`src/rtl/mux_n_pipe.sv`:
```
// N-channel, W-bit multiplexer with one registered output stage and valid/ready on every port.
// Channel choice is either a fixed index (mode=0) or round-robin after the last granted channel (mode=1).
module mux_n_pipe #(
    parameter int WIDTH    = 32,
    parameter int CHANNELS = 4,
    localparam int SEL_W   = $clog2(CHANNELS)
) (
    input  logic                      clk,
    input  logic                      rst_n,
    input  logic                      mode,
    input  logic [SEL_W-1:0]          sel,
    input  logic [CHANNELS*WIDTH-1:0] in_data,
    input  logic [CHANNELS-1:0]       in_valid,
    output logic [CHANNELS-1:0]       in_ready,
    output logic [WIDTH-1:0]          out_data,
    output logic [SEL_W-1:0]          out_chan,
    output logic                      out_valid,
    input  logic                      out_ready
);

    logic [WIDTH-1:0] outData_q, outData_d;
    logic [SEL_W-1:0] outChan_q, outChan_d;
    logic [SEL_W-1:0] rrLast_q, rrLast_d;
    logic             outValid_q, outValid_d;
    logic [SEL_W-1:0] grantIdx;
    logic             grantValid;
    logic             load;
    logic             xfer;
    int               rrIdx;

    assign load = !outValid_q || out_ready;
    assign xfer = grantValid && load;

    // An out-of-range sel simply never matches any channel index.
    always_comb begin
        grantValid = 1'b0;
        grantIdx   = '0;
        rrIdx      = 0;
        if (!mode) begin
            for (int i = 0; i < CHANNELS; i++) begin
                if (int'(sel) == i && in_valid[i]) begin
                    grantValid = 1'b1;
                    grantIdx   = SEL_W'(i);
                end
            end
        end else begin
            for (int k = 1; k <= CHANNELS; k++) begin
                rrIdx = (int'(rrLast_q) + k) % CHANNELS;
                if (!grantValid && in_valid[rrIdx]) begin
                    grantValid = 1'b1;
                    grantIdx   = SEL_W'(rrIdx);
                end
            end
        end
    end

    always_comb begin
        in_ready = '0;
        for (int i = 0; i < CHANNELS; i++) begin
            in_ready[i] = rst_n && xfer && (int'(grantIdx) == i);
        end
    end

    always_comb begin
        outData_d  = outData_q;
        outChan_d  = outChan_q;
        outValid_d = outValid_q;
        rrLast_d   = rrLast_q;
        if (xfer) begin
            outData_d  = in_data[int'(grantIdx)*WIDTH +: WIDTH];
            outChan_d  = grantIdx;
            outValid_d = 1'b1;
            if (mode) begin
                rrLast_d = grantIdx;
            end
        end else if (outValid_q && out_ready) begin
            outValid_d = 1'b0;
        end
    end

    always_ff @(posedge clk or negedge rst_n) begin
        if (!rst_n) begin
            outData_q  <= '0;
            outChan_q  <= '0;
            outValid_q <= 1'b0;
            rrLast_q   <= SEL_W'(CHANNELS - 1);
        end else begin
            outData_q  <= outData_d;
            outChan_q  <= outChan_d;
            outValid_q <= outValid_d;
            rrLast_q   <= rrLast_d;
        end
    end

    assign out_data  = outData_q;
    assign out_chan  = outChan_q;
    assign out_valid = outValid_q;

endmodule
```
`config.mk`:
```
export PLATFORM = ihp-sg13g2
export DESIGN_NAME = mux_n_pipe
export DESIGN_NICKNAME = d
export VERILOG_FILES = /design/src/rtl/mux_n_pipe.sv
export SDC_FILE = /design/constraint.sdc
export NUM_CORES = 1
export LEC_CHECK = 0
export BUFFER_PORTS_ARGS = -buffer_cell sg13g2_buf_2
export CAP_MARGIN = 20
export CORE_ASPECT_RATIO = 0.5
export CORE_UTILIZATION = 25
export CTS_BUF_LIST = sg13g2_buf_4 sg13g2_buf_8
export DETAILED_ROUTE_END_ITERATION = 7
export HOLD_SLACK_MARGIN = 0.08
export PLACE_DENSITY_LB_ADDON = 0.05
export SYNTH_ARGS = -nofsm -noshare
export SYNTH_HDL_FRONTEND = slang
export SYNTH_SLANG_ARGS = --single-unit
```
`constraint.sdc`:
```
create_clock -name clk -period 3.6 [get_ports clk]
set_input_delay 0.72 -clock clk [delete_from_list [all_inputs] [get_ports clk]]
set_output_delay 0.72 -clock clk [all_outputs]
set_load 0.02 [all_outputs]
```
`ihp-sg13g2_excerpts/config.mk`:
```
# From ihp-sg13g2/config.mk (excerpt)
# The design's config.mk overrides what is set with ?=.
export DONT_USE_CELLS += \
sg13g2_lgcp_1 \
sg13g2_sighold \
sg13g2_slgcp_1 \
sg13g2_dfrbp_2
export MIN_ROUTING_LAYER    ?= Metal2
export MAX_ROUTING_LAYER    ?= Metal5
```
`ihp-sg13g2_excerpts/tech.lef`:
```
# From ihp-sg13g2/lef/sg13g2_tech.lef (excerpt)
LAYER Metal1
  TYPE ROUTING ;
  DIRECTION HORIZONTAL ;
  PITCH 0.42 ;
  WIDTH 0.16 ;
END Metal1
LAYER Metal2
  TYPE ROUTING ;
  DIRECTION VERTICAL ;
  PITCH 0.48 ;
  WIDTH 0.20 ;
END Metal2
LAYER Metal3
  TYPE ROUTING ;
  DIRECTION HORIZONTAL ;
  PITCH 0.42 ;
  WIDTH 0.20 ;
END Metal3
LAYER Metal4
  TYPE ROUTING ;
  DIRECTION VERTICAL ;
  PITCH 0.48 ;
  WIDTH 0.20 ;
END Metal4
LAYER Metal5
  TYPE ROUTING ;
  DIRECTION HORIZONTAL ;
  PITCH 0.42 ;
  WIDTH 0.20 ;
END Metal5
# From ihp-sg13g2/lef/sg13g2_stdcell.lef (excerpt)
SITE CoreSite
  CLASS CORE ;
  SIZE 0.48 BY 3.78 ;
END CoreSite
```
`ihp-sg13g2_excerpts/setRC.tcl`:
```
# From ihp-sg13g2/setRC.tcl (excerpt)
# kohm/um and pF/um, for estimates until the routed wires are extracted.
set_layer_rc -layer Metal2 -resistance 2.53519E-03 -capacitance 1.69121E-04
set_layer_rc -layer Metal3 -resistance 1.54329E-03 -capacitance 1.82832E-04
set_layer_rc -layer Metal4 -resistance 6.31424E-04 -capacitance 1.66454E-04
set_layer_rc -layer Metal5 -resistance 6.84051E-04 -capacitance 8.57431E-05
set_wire_rc -signal -resistance 2.07259E-03 -capacitance 1.73072E-04
set_wire_rc -clock -resistance 2.48603E-03 -capacitance 1.44812E-04
```
`ihp-sg13g2_excerpts/cells.lib`:
```
/* An excerpt, not the whole library; the values are those that the flow read. It holds, for a
   selection of cell families, the type with the most instances after synthesis. Some cells of the
   worst setup path after layout are included. Delay tables are given for some arcs of that path,
   cut to the rows and columns near its slews and loads. Of an arc's conditions, only those that set
   its delay on the path are kept. The other tables are samples, cut to their first index points.
   Everything else is left out. */
/* ihp-sg13g2/lib/sg13g2_stdcell_typ_1p20V_25C.lib */
library (sg13g2_stdcell_typ_1p20V_25C) {
  delay_model : table_lookup;
  capacitive_load_unit (1,pf);
  leakage_power_unit : "1pW";
  time_unit : "1ns";
  voltage_unit : "1V";
  input_threshold_pct_fall : 50;
  input_threshold_pct_rise : 50;
  nom_temperature : 25;
  nom_voltage : 1.2;
  output_threshold_pct_fall : 50;
  output_threshold_pct_rise : 50;
  slew_lower_threshold_pct_fall : 20;
  slew_lower_threshold_pct_rise : 20;
  slew_upper_threshold_pct_fall : 80;
  slew_upper_threshold_pct_rise : 80;
  operating_conditions (sg13g2_stdcell_typ_1p20V_25C) {
    process : 1;
    temperature : 25;
    voltage : 1.2;
  }
  power_lut_template (POWER_7x7ds1) {
    variable_1 : input_transition_time;
    variable_2 : total_output_net_capacitance;
  }
  lu_table_template (TIMING_DELAY_7x7ds1) {
    variable_1 : input_net_transition;
    variable_2 : total_output_net_capacitance;
  }
  power_lut_template (passive_POWER_7x1ds1) {
    variable_1 : input_transition_time;
  }
  cell (sg13g2_a21o_2) {
    area : 14.5152;
    pin (X) {
      direction : "output";
      function : "((A1*A2)+B1)";
      timing () {
        related_pin : "A1";
        timing_sense : positive_unate;
        timing_type : combinational;
        when : "!B1";
        cell_fall (TIMING_DELAY_7x7ds1) {
          index_1 ("0.0186, 0.0966");
          index_2 ("0.001, 0.0468");
          values ( \
            "0.116168, 0.192407", \
            "0.146876, 0.22352" \
          );
        }
      }
    }
    pin (A1) {
      direction : "input";
      capacitance : 0.00289873;
    }
    pin (A2) {
      direction : "input";
      capacitance : 0.00289238;
    }
    pin (B1) {
      direction : "input";
      capacitance : 0.00274853;
    }
  }
  cell (sg13g2_a221oi_1) {
    area : 14.5152;
    cell_leakage_power : 157.856;
    pin (Y) {
      direction : "output";
      function : "!((A1*A2)+(B1*B2)+C1)";
    }
    pin (A1) {
      direction : "input";
      capacitance : 0.00296655;
    }
    pin (A2) {
      direction : "input";
      capacitance : 0.00300247;
    }
    pin (B1) {
      direction : "input";
      capacitance : 0.00292453;
    }
    pin (B2) {
      direction : "input";
      capacitance : 0.00302059;
    }
    pin (C1) {
      direction : "input";
      capacitance : 0.0028559;
    }
  }
  cell (sg13g2_buf_2) {
    area : 9.072;
    pin (X) {
      direction : "output";
      function : "A";
      timing () {
        related_pin : "A";
        timing_sense : positive_unate;
        timing_type : combinational;
        cell_rise (TIMING_DELAY_7x7ds1) {
          index_1 ("0.0186, 0.0966, 0.174, 0.3294");
          index_2 ("0.001, 0.0468");
          values ( \
            "0.0560683, 0.126202", \
            "0.0935084, 0.164723", \
            "0.117733, 0.190429", \
            "0.152792, 0.229717" \
          );
        }
      }
    }
    pin (A) {
      direction : "input";
      capacitance : 0.00261926;
    }
  }
  cell (sg13g2_dfrbpq_1) {
    area : 48.9888;
    cell_leakage_power : 510.516;
    pin (Q) {
      direction : "output";
      function : "IQ";
    }
    pin (CLK) {
      direction : "input";
      capacitance : 0.00276968;
      internal_power () {
        rise_power (passive_POWER_7x1ds1) {
          index_1 ("0.0186, 0.0966, 0.174");
          values ( \
            "0.0110468, 0.0106605, 0.0106869" \
          );
        }
      }
    }
    pin (D) {
      direction : "input";
      capacitance : 0.00141962;
    }
    pin (RESET_B) {
      direction : "input";
      capacitance : 0.00508666;
    }
    ff (IQ,IQN) {
      clear : "RESET_B'";
      clocked_on : "CLK";
      next_state : "D";
    }
  }
  cell (sg13g2_inv_1) {
    area : 5.4432;
    cell_leakage_power : 63.0032;
    pin (Y) {
      direction : "output";
      function : "!(A)";
    }
    pin (A) {
      direction : "input";
      capacitance : 0.00286745;
    }
  }
  cell (sg13g2_mux2_1) {
    area : 18.144;
    cell_leakage_power : 246.339;
    pin (X) {
      direction : "output";
      function : "(!S*A0)+(S*A1)";
      timing () {
        related_pin : "A1";
        timing_sense : positive_unate;
        timing_type : combinational;
        cell_rise (TIMING_DELAY_7x7ds1) {
          index_1 ("0.0186, 0.0966");
          index_2 ("0.001, 0.0234");
          values ( \
            "0.0739772, 0.147182", \
            "0.10688, 0.181721" \
          );
        }
      }
      internal_power () {
        related_pin : "S";
        rise_power (POWER_7x7ds1) {
          index_1 ("0.0186, 0.0966, 0.174");
          index_2 ("0.001, 0.0234");
          values ( \
            "0.00907677, 0.00945737", \
            "0.00898543, 0.00934673", \
            "0.00895423, 0.00924473" \
          );
        }
      }
    }
    pin (A0) {
      direction : "input";
      capacitance : 0.00278055;
    }
    pin (A1) {
      direction : "input";
      capacitance : 0.00288461;
    }
    pin (S) {
      direction : "input";
      capacitance : 0.00505031;
    }
  }
  cell (sg13g2_nand2_1) {
    area : 7.2576;
    pin (Y) {
      direction : "output";
      function : "!(A*B)";
      timing () {
        related_pin : "B";
        timing_sense : negative_unate;
        timing_type : combinational;
        cell_fall (TIMING_DELAY_7x7ds1) {
          index_1 ("0.0186, 0.0966");
          index_2 ("0.001, 0.0234, 0.039");
          values ( \
            "0.0350609, 0.128175, 0.191859", \
            "0.0596944, 0.16506, 0.229528" \
          );
        }
      }
    }
    pin (A) {
      direction : "input";
      capacitance : 0.00288593;
    }
    pin (B) {
      direction : "input";
      capacitance : 0.00297812;
    }
  }
  cell (sg13g2_nor2b_2) {
    area : 12.7008;
    pin (Y) {
      direction : "output";
      function : "!(A+!B_N)";
      timing () {
        related_pin : "A";
        timing_sense : negative_unate;
        timing_type : combinational;
        cell_rise (TIMING_DELAY_7x7ds1) {
          index_1 ("0.0186, 0.0966, 0.174");
          index_2 ("0.001, 0.0468");
          values ( \
            "0.0307219, 0.166918", \
            "0.0513053, 0.202243", \
            "0.0617032, 0.235822" \
          );
        }
      }
    }
    pin (A) {
      direction : "input";
      capacitance : 0.00567165;
    }
    pin (B_N) {
      direction : "input";
      capacitance : 0.00268047;
    }
  }
}
```
== Yosys cells after proc, flatten, opt, wreduce, memory -nomap -nowiden ==
Index checks and enable logic that the tools add are counted.

* Add/sub/neg operators: 4
* Order comparisons: 4
* Reduce and logical (&&, ||, !) cells: 27
* Div/mod/pow operators: 0
* Muxes and demuxes: 34
* Multipliers: 0
* Shift operators: 1
* Bitwise operators: 4
* Eq/ne operators: 6

{| class="wikitable"
|+ Operators by type and width
! kind !! number
|-
| $shiftx 128x8->32 || 1
|-
| $mux 1 || 23
|-
| $lt 3x4->1 const B || 4
|-
| $logic_and 1x1->1 || 14
|-
| $mux 2 || 7
|-
| $bmux 1 s2 || 4
|-
| $eq 2x2->1 const B || 4
|-
| $reduce_or 2->1 || 4
|-
| $add 2x1->2 const B || 2
|-
| $add 2x2->2 const B || 2
|-
| $and 1x1->1 const A || 4
|-
| $eq 2x1->1 const B || 2
|-
| $logic_not 1->1 || 4
|-
| $logic_not 2->1 || 2
|-
| $reduce_and 2->1 || 1
|-
| $reduce_bool 2->1 || 1
|-
| $logic_or 1x1->1 || 1
|}

* Memory bits (writable): 0
* Word-level logic and storage cells: 84
* Register bits: 37
* Bits in latches: 0
* Bits in read-only memories: 0
* Memories: 0

== Longest topological paths before layout ==
* Word-level depth: 23
* Gate-level depth with buffers: 9
* Mapped depth without buffers: 6

== Worst setup path after synthesis ==
No wires, ideal clock.

* Kind: input to output
* Start point: input port in_valid[0]
* End point: output port in_ready[0]
* Required time: 2.880 ns
* Path slack: 1.283 ns
* Arrival: 1.597 ns
* Path buffers: 3
* Cell stages on the path: 9
* Path through: inv_1 -> a221oi_1 -> a21oi_1 -> o21ai_1 -> buf_2 -> buf_8 -> buf_8 -> inv_1 -> nor3_1

* Cells in the longest elaborated chain, start to end: 20
* Elaborated cells on any way between the ends: 40
* Those cells by class: mux: 29; reduce/logical: 11

{| class="wikitable"
|+ RTL lines
! what !! RTL line !! text
|-
| from (decl) || 13 || <nowiki>input logic [CHANNELS-1:0] in_valid,</nowiki>
|-
| $bmux 1 s2 || 49 || <nowiki>if (!grantValid && in_valid[rrIdx]) begin</nowiki>
|-
| $mux 1 (not written as such) (2 in a row) || 49 ||
|-
| $mux 1 || 49 ||
|-
| $mux 1 || 39 || <nowiki>if (!mode) begin</nowiki>
|-
| $logic_not 1->1 || 49 ||
|-
| $logic_and 1x1->1 || 49 ||
|-
| $mux 1 || 49 ||
|-
| $mux 1 || 39 ||
|-
| (+3 left out) || n/a ||
|-
| $mux 1 || 39 ||
|-
| $logic_not 1->1 || 49 ||
|-
| $logic_and 1x1->1 || 49 ||
|-
| $mux 1 || 49 ||
|-
| $mux 1 || 39 ||
|-
| $logic_and 1x1->1 || 32 || <nowiki>assign xfer = grantValid && load;</nowiki>
|-
| $logic_and 1x1->1 || 60 || <nowiki>in_ready[i] = rst_n && xfer && (int'(grantIdx) == i);</nowiki>
|-
| $logic_and 1x1->1 * || 60 ||
|-
| to (decl) || 14 || <nowiki>output logic [CHANNELS-1:0] in_ready,</nowiki>
|}

Mark *: on every way between the ends. The rest lies on a longest branch, timed or not. The select of a mux whose other input is x is not followed.

== Final worst setup path ==
* Start point: input port in_valid[3]
* End point: output port in_ready[3]

The elaborated chain is that of the path after synthesis.

== Cells and area after synthesis, for the excerpt's cell types ==
{| class="wikitable"
|+ Instances and area
! library cell !! number !! total area (um2)
|-
| inv_1 || 134 || 729.4
|-
| mux2_1 || 71 || 1288.2
|-
| dfrbpq_1 || 37 || 1812.6
|-
| a221oi_1 || 34 || 493.5
|-
| nand2_1 || 7 || 50.8
|-
| buf_2 || 5 || 45.4
|-
| a21o_2 || 1 || 14.5
|-
| nor2b_2 || 1 || 12.7
|-
| types not in the excerpt (15) || 73 || 743.8
|-
| total || 363 || 5190.9
|}

== Worst setup path after layout, arc by arc ==
Extracted parasitics: loads include the wires, and delays are computed at the effective capacitance, not at the whole load.

* Kind: input to output
* Arrival at the input port: 0.7200 ns

{| class="wikitable"
|+ Arc by arc
! library cell !! timing arc !! transitions !! input wire delay (ns) !! input transition (ns) !! fanout !! load (pF) !! arc delay (ns) !! output arrival (ns)
|-
| buf_2 || A -> X || rise -> rise || 0.0000 || 0.0001 || 8 || 0.0355 || 0.0994 || 0.8194
|-
| mux2_1 || A1 -> X || rise -> rise || 0.0004 || 0.0808 || 1 || 0.0082 || 0.1242 || 0.9440
|-
| a21oi_2 || A2 -> Y || rise -> fall || 0.0001 || 0.0512 || 3 || 0.0116 || 0.0758 || 1.0199
|-
| a21o_2 || A1 -> X || fall -> fall || 0.0001 || 0.0558 || 2 || 0.0107 || 0.1469 || 1.1668
|-
| nor2b_2 || A -> Y || fall -> rise || 0.0001 || 0.0409 || 5 || 0.0178 || 0.0879 || 1.2549
|-
| nand2_1 || B -> Y || rise -> fall || 0.0002 || 0.0904 || 4 || 0.0159 || 0.1272 || 1.3823
|-
| nor3_1 || C -> Y || fall -> rise || 0.0002 || 0.1118 || 1 || 0.0053 || 0.1229 || 1.5054
|-
| buf_2 || A -> X || rise -> rise || 0.0001 || 0.1142 || 1 || 0.0333 || 0.1488 || 1.6542
|}

* Arrival: 1.6554 ns
* Required time: 2.8800 ns
* Path slack: 1.2246 ns

==> impl_results.html <==
<table>
<tr><th>Metric</th><th>Value</th></tr>
<tr><th colspan="2">Run status</th></tr>
<tr><td>Run status</td><td>completed</td></tr>
<tr><th colspan="2">Timing</th></tr>
<tr><td>Fin Setup TNS</td><td>0 ns</td></tr>
<tr><td>Slew headroom</td><td>0.902</td></tr>
<tr><td>Pins over their fanout limit</td><td>0</td></tr>
<tr><td>Shortest period the worst path allows</td><td>2.38 ns</td></tr>
<tr><td>Final clock skew</td><td>0.00178 ns</td></tr>
<tr><td>Finish-stage setup viols</td><td>0</td></tr>
<tr><td>FMAX</td><td>421 MHz</td></tr>
<tr><td>Final hold violations</td><td>0</td></tr>
<tr><td>Setup repair after global routing missed its margin</td><td>false</td></tr>
<tr><td>Final Cycle Share</td><td>0.660</td></tr>
<tr><td>Final Max Slew Viols</td><td>0</td></tr>
<tr><td>Worst-margin pin slew</td><td>0.246 ns</td></tr>
<tr><th colspan="2">Clocking</th></tr>
<tr><td>Clock tree from TritonCTS</td><td>built</td></tr>
<tr><td>Number of hold buffers added after CTS</td><td>0</td></tr>
<tr><td>Number of buffers created by CTS</td><td>9</td></tr>
<tr><td>Number of levels in the clock H-tree</td><td>3</td></tr>
<tr><td>CTS Buffer Depth</td><td>2</td></tr>
<tr><td>Clock-pin slew of the registers on the worst-case setup and hold paths</td><td>0.03 ns</td></tr>
<tr><td>Number of sinks driven by the clock tree</td><td>37</td></tr>
<tr><td>Number of resized instances in the post-cts repair step</td><td>0</td></tr>
<tr><td>Later-pin clock latency in the skew report</td><td>0.17 ns</td></tr>
<tr><td>Postcts setup bufs</td><td>0</td></tr>
<tr><td>Root cell of the clock tree</td><td>sg13g2_buf_8</td></tr>
<tr><th colspan="2">Worst setup path</th></tr>
<tr><td>Number of buffers and inverters on the critical path</td><td>2</td></tr>
<tr><td>Maximum cell stage delay along the critical path</td><td>0.15 ns</td></tr>
<tr><td>Family with the most delay on the worst path</td><td>simple AND/OR/NAND/NOR gates</td></tr>
<tr><td>Worst endpoint required time</td><td>2.88 ns</td></tr>
<tr><td>Worst setup path class</td><td>input port to primary output</td></tr>
<tr><td>Data arrival time of the critical path</td><td>1.66 ns</td></tr>
<tr><td>Critical path's most frequent cell</td><td>sg13g2_buf_2</td></tr>
<tr><td>Cell with the largest stage delay on the worst path</td><td>sg13g2_a21o_2</td></tr>
<tr><td>Sort of element at the end of the critical path</td><td>primary output</td></tr>
<tr><td>Ordered cell list for the critical path</td><td>buf_2 &gt; mux2_1 &gt; a21oi_2 &gt; a21o_2 &gt; nor2b_2 &gt; nand2_1 &gt; nor3_1 &gt; buf_2</td></tr>
<tr><td>Type of element launching the critical path</td><td>input port</td></tr>
<tr><td>Largest driver fanout on the critical path</td><td>8</td></tr>
<tr><th colspan="2">Placed design</th></tr>
<tr><td>Number of instances in the placed design</td><td>547</td></tr>
<tr><td>Half-perimeter wire length after detailed placement</td><td>12.4 mm</td></tr>
<tr><td>Weighted congestion at the end of routability-driven global placement</td><td>0.550</td></tr>
<tr><td>Area post-placement</td><td>6690 um2</td></tr>
<tr><td>Port Buffer Count</td><td>176</td></tr>
<tr><th colspan="2">Logic synthesis</th></tr>
<tr><td>Post-Synthesis Mean Instance Area</td><td>14.3 um2</td></tr>
<tr><td>Cell taking the most area after synthesis</td><td>sg13g2_dfrbpq_1</td></tr>
<tr><td>Share of cell area taken by muxes after synthesis</td><td>0.248</td></tr>
<tr><td>Flip-flop and latch count after synthesis</td><td>37</td></tr>
<tr><td>Share of the synthesized area in compound gates (AO/OA/AOI/OAI)</td><td>0.117</td></tr>
<tr><td>Top cell type's share of synthesized area</td><td>0.349</td></tr>
<tr><td>Count of mapped cells out of synthesis</td><td>363</td></tr>
<tr><td>Largest family of logic cells by synthesized area</td><td>multiplexers</td></tr>
<tr><td>Synth area leaders</td><td>sg13g2_dfrbpq_1 (35%), sg13g2_mux2_1 (25%), sg13g2_inv_1 (14%)</td></tr>
<tr><td>Post-Synthesis Net Count</td><td>501</td></tr>
<tr><td>Simple-gate area share of the yosys netlist</td><td>0.0867</td></tr>
<tr><td>Count of yosys warnings during synthesis</td><td>1</td></tr>
<tr><td>Fraction of the yosys area taken by sequential cells</td><td>0.349</td></tr>
<tr><td>Commonest cells post-synth</td><td>sg13g2_inv_1 (134), sg13g2_mux2_1 (71), sg13g2_dfrbpq_1 (37)</td></tr>
<tr><td>Most common cell in the netlist</td><td>sg13g2_inv_1</td></tr>
<tr><td>Area share of xor/xnor cells in the synthesized design</td><td>0</td></tr>
<tr><td>Synthesized cell area</td><td>5190 um2</td></tr>
<tr><td>Synth Flop Type</td><td>sg13g2_dfrbpq_1</td></tr>
<tr><td>Distinct cell type count after synthesis</td><td>23</td></tr>
<tr><th colspan="2">Final layout</th></tr>
<tr><td>Final Instance Count excl. Fillers</td><td>559</td></tr>
<tr><td>ANT cells</td><td>0</td></tr>
<tr><td>Final core utilization</td><td>0.346</td></tr>
<tr><td>Finished Cell Area</td><td>6920 um2</td></tr>
<tr><td>Share of final-layout standard cells stronger than drive strength 1</td><td>0.338</td></tr>
<tr><td>Area added between synthesis and finish</td><td>33.2%</td></tr>
<tr><td>Number of filler cells placed in the layout</td><td>1,396</td></tr>
<tr><td>Final net count</td><td>696</td></tr>
<tr><th colspan="2">Global route</th></tr>
<tr><td>Largest net degree at the start of global routing</td><td>9</td></tr>
<tr><td>Global-route total usage across every layer</td><td>0.0595</td></tr>
<tr><td>Initial antenna violation count</td><td>0</td></tr>
<tr><td>Total congestion overflow after global routing</td><td>0</td></tr>
<tr><td>First-pass GRT wire length</td><td>22.1 mm</td></tr>
<tr><td>Vias in the first global route</td><td>3,198</td></tr>
<tr><th colspan="2">Floorplan</th></tr>
<tr><td>Count of inserted tapcells</td><td>0</td></tr>
<tr><td>Core Rows</td><td>26</td></tr>
<tr><td>Number of placed I/O pins</td><td>177</td></tr>
<tr><td>Area inside the core boundary</td><td>20,000 um2</td></tr>
<tr><td>Total die area</td><td>32,700 um2</td></tr>
<tr><td>Die Width</td><td>239 um</td></tr>
<tr><td>Starting utilization of the core area</td><td>0.260</td></tr>
<tr><td>Die H</td><td>137 um</td></tr>
<tr><th colspan="2">Drt</th></tr>
<tr><td>Metal3 Routed Length</td><td>5.68 mm</td></tr>
<tr><td>Total detailed-routing wirelength</td><td>14.5 mm</td></tr>
<tr><td>Routed Antenna Nets</td><td>0</td></tr>
<tr><td>Final routed wire length divided by cell count</td><td>25.9 um</td></tr>
<tr><td>Total length of routed Metal4 wires</td><td>93 um</td></tr>
<tr><td># DRC</td><td>0</td></tr>
<tr><td>Vias per inst</td><td>4.93</td></tr>
<tr><td>Number of search-and-repair iterations in the first detailed-routing pass</td><td>4</td></tr>
<tr><td>First-iteration detailed-routing DRC count</td><td>142</td></tr>
<tr><td>DR vias</td><td>2,756</td></tr>
<tr><td>Metal2 Routed Length</td><td>8.71 mm</td></tr>
<tr><th colspan="2">Pwr</th></tr>
<tr><td>Total power consumption of the routed design</td><td>1630 uW</td></tr>
<tr><td>Worst VDD drop</td><td>2.10 mV</td></tr>
<tr><td>Pwr/cell area</td><td>235 nW/um2</td></tr>
<tr><td>Leakage power figure</td><td>0.842 uW</td></tr>
<tr><th colspan="2">Job</th></tr>
<tr><td>Max-cap check violation count</td><td>0</td></tr>
<tr><th colspan="2">Hold path</th></tr>
<tr><td>Path class of the lowest-slack min-delay path</td><td>flop to flop</td></tr>
</table>
path summary, 6_finish.rpt:
check	from	endpoint	slack, ns	depth (start not counted)
worst min register to register	out_data[29]	out_data[29]	0.31	2
max in group asynchronous	rst_n	out_data[15]	2.28	3
worst max-delay path	in_valid[3]	in_ready[3]	1.22	8
worst min-delay path	out_data[29]	out_data[29]	0.31	2
min in group asynchronous	rst_n	out_data[3]	0.79	1
worst max register to register	rrLast_q[0]	out_data[6]	1.74	8
layout make-up:
class,instances,area [um2],share of cell area
multi-input cells,172,2340,0.339
flip-flops and latches,37,1810,0.262
repair buffers,204,1800,0.260
inverters,134,729,0.105
clock buffers,9,212,0.0307
clock inverters,3,16.3,0.00236
placed cells by master, fill, tap and decap left out:
master and instances:
sg13g2_nand3_1 1, sg13g2_dfrbpq_1 37, sg13g2_a21oi_1 2, sg13g2_nor3_1 6, sg13g2_and3_1 1, sg13g2_inv_1 137, sg13g2_mux2_1 71, sg13g2_nor2_1 34
sg13g2_buf_1 27, sg13g2_o21ai_1 2, sg13g2_buf_8 9, sg13g2_or2_1 1, sg13g2_nand2b_1 4, sg13g2_and2_1 2, sg13g2_buf_2 177, sg13g2_a21o_1 2
sg13g2_a22oi_1 2, sg13g2_nand2_1 7, sg13g2_nor2b_2 1, sg13g2_a21o_2 1, sg13g2_a21oi_2 1, sg13g2_a221oi_1 34
registers in the layout, summed over array words and instances, names as in the netlist:
name,flops
rrLast_q,2
out_valid,1
out_data,32
out_chan,2
worst register-to-register path: stages, from the launching register on:
cell and delay, ns:
sg13g2_dfrbpq_1 0.22, sg13g2_a221oi_1 0.16, sg13g2_a21oi_1 0.06, sg13g2_o21ai_1 0.20
sg13g2_buf_1 0.27, sg13g2_buf_1 0.21, sg13g2_buf_1 0.24, sg13g2_mux2_1 0.21
sg13g2_a221oi_1 0.15
routing by layer:
metal	track usage	part of all wire
Metal2	0.156	0.60
Metal4	0	0.0064
Metal5	0	0
Metal3	0.0892	0.39
stage by stage:
stage	worst slack, ns	hold slack (ns)
final	1.22	0.306
after detailed placement	1.06	0.297
after global placement	1.13	0.301
after global routing	1.08	0.326
after floorplan	1.28	0.331
after CTS	1.20	0.310
where the power goes:
part | switching, uW | internal [uW] | total [uW]
Sequential | 48.7 | 726 | 775
Combinational | 282 | 268 | 550
Clock | 115 | 186 | 302
Total | 446 | 1180 | 1630
cells by family after synthesis:
kind of cell	after synthesis
buffers and inverters	154
muxes	71
and+or+nand+nor	57
AOI/OAI and AO/OA	44
DFF	37
(Power assumes the default switching activity.)
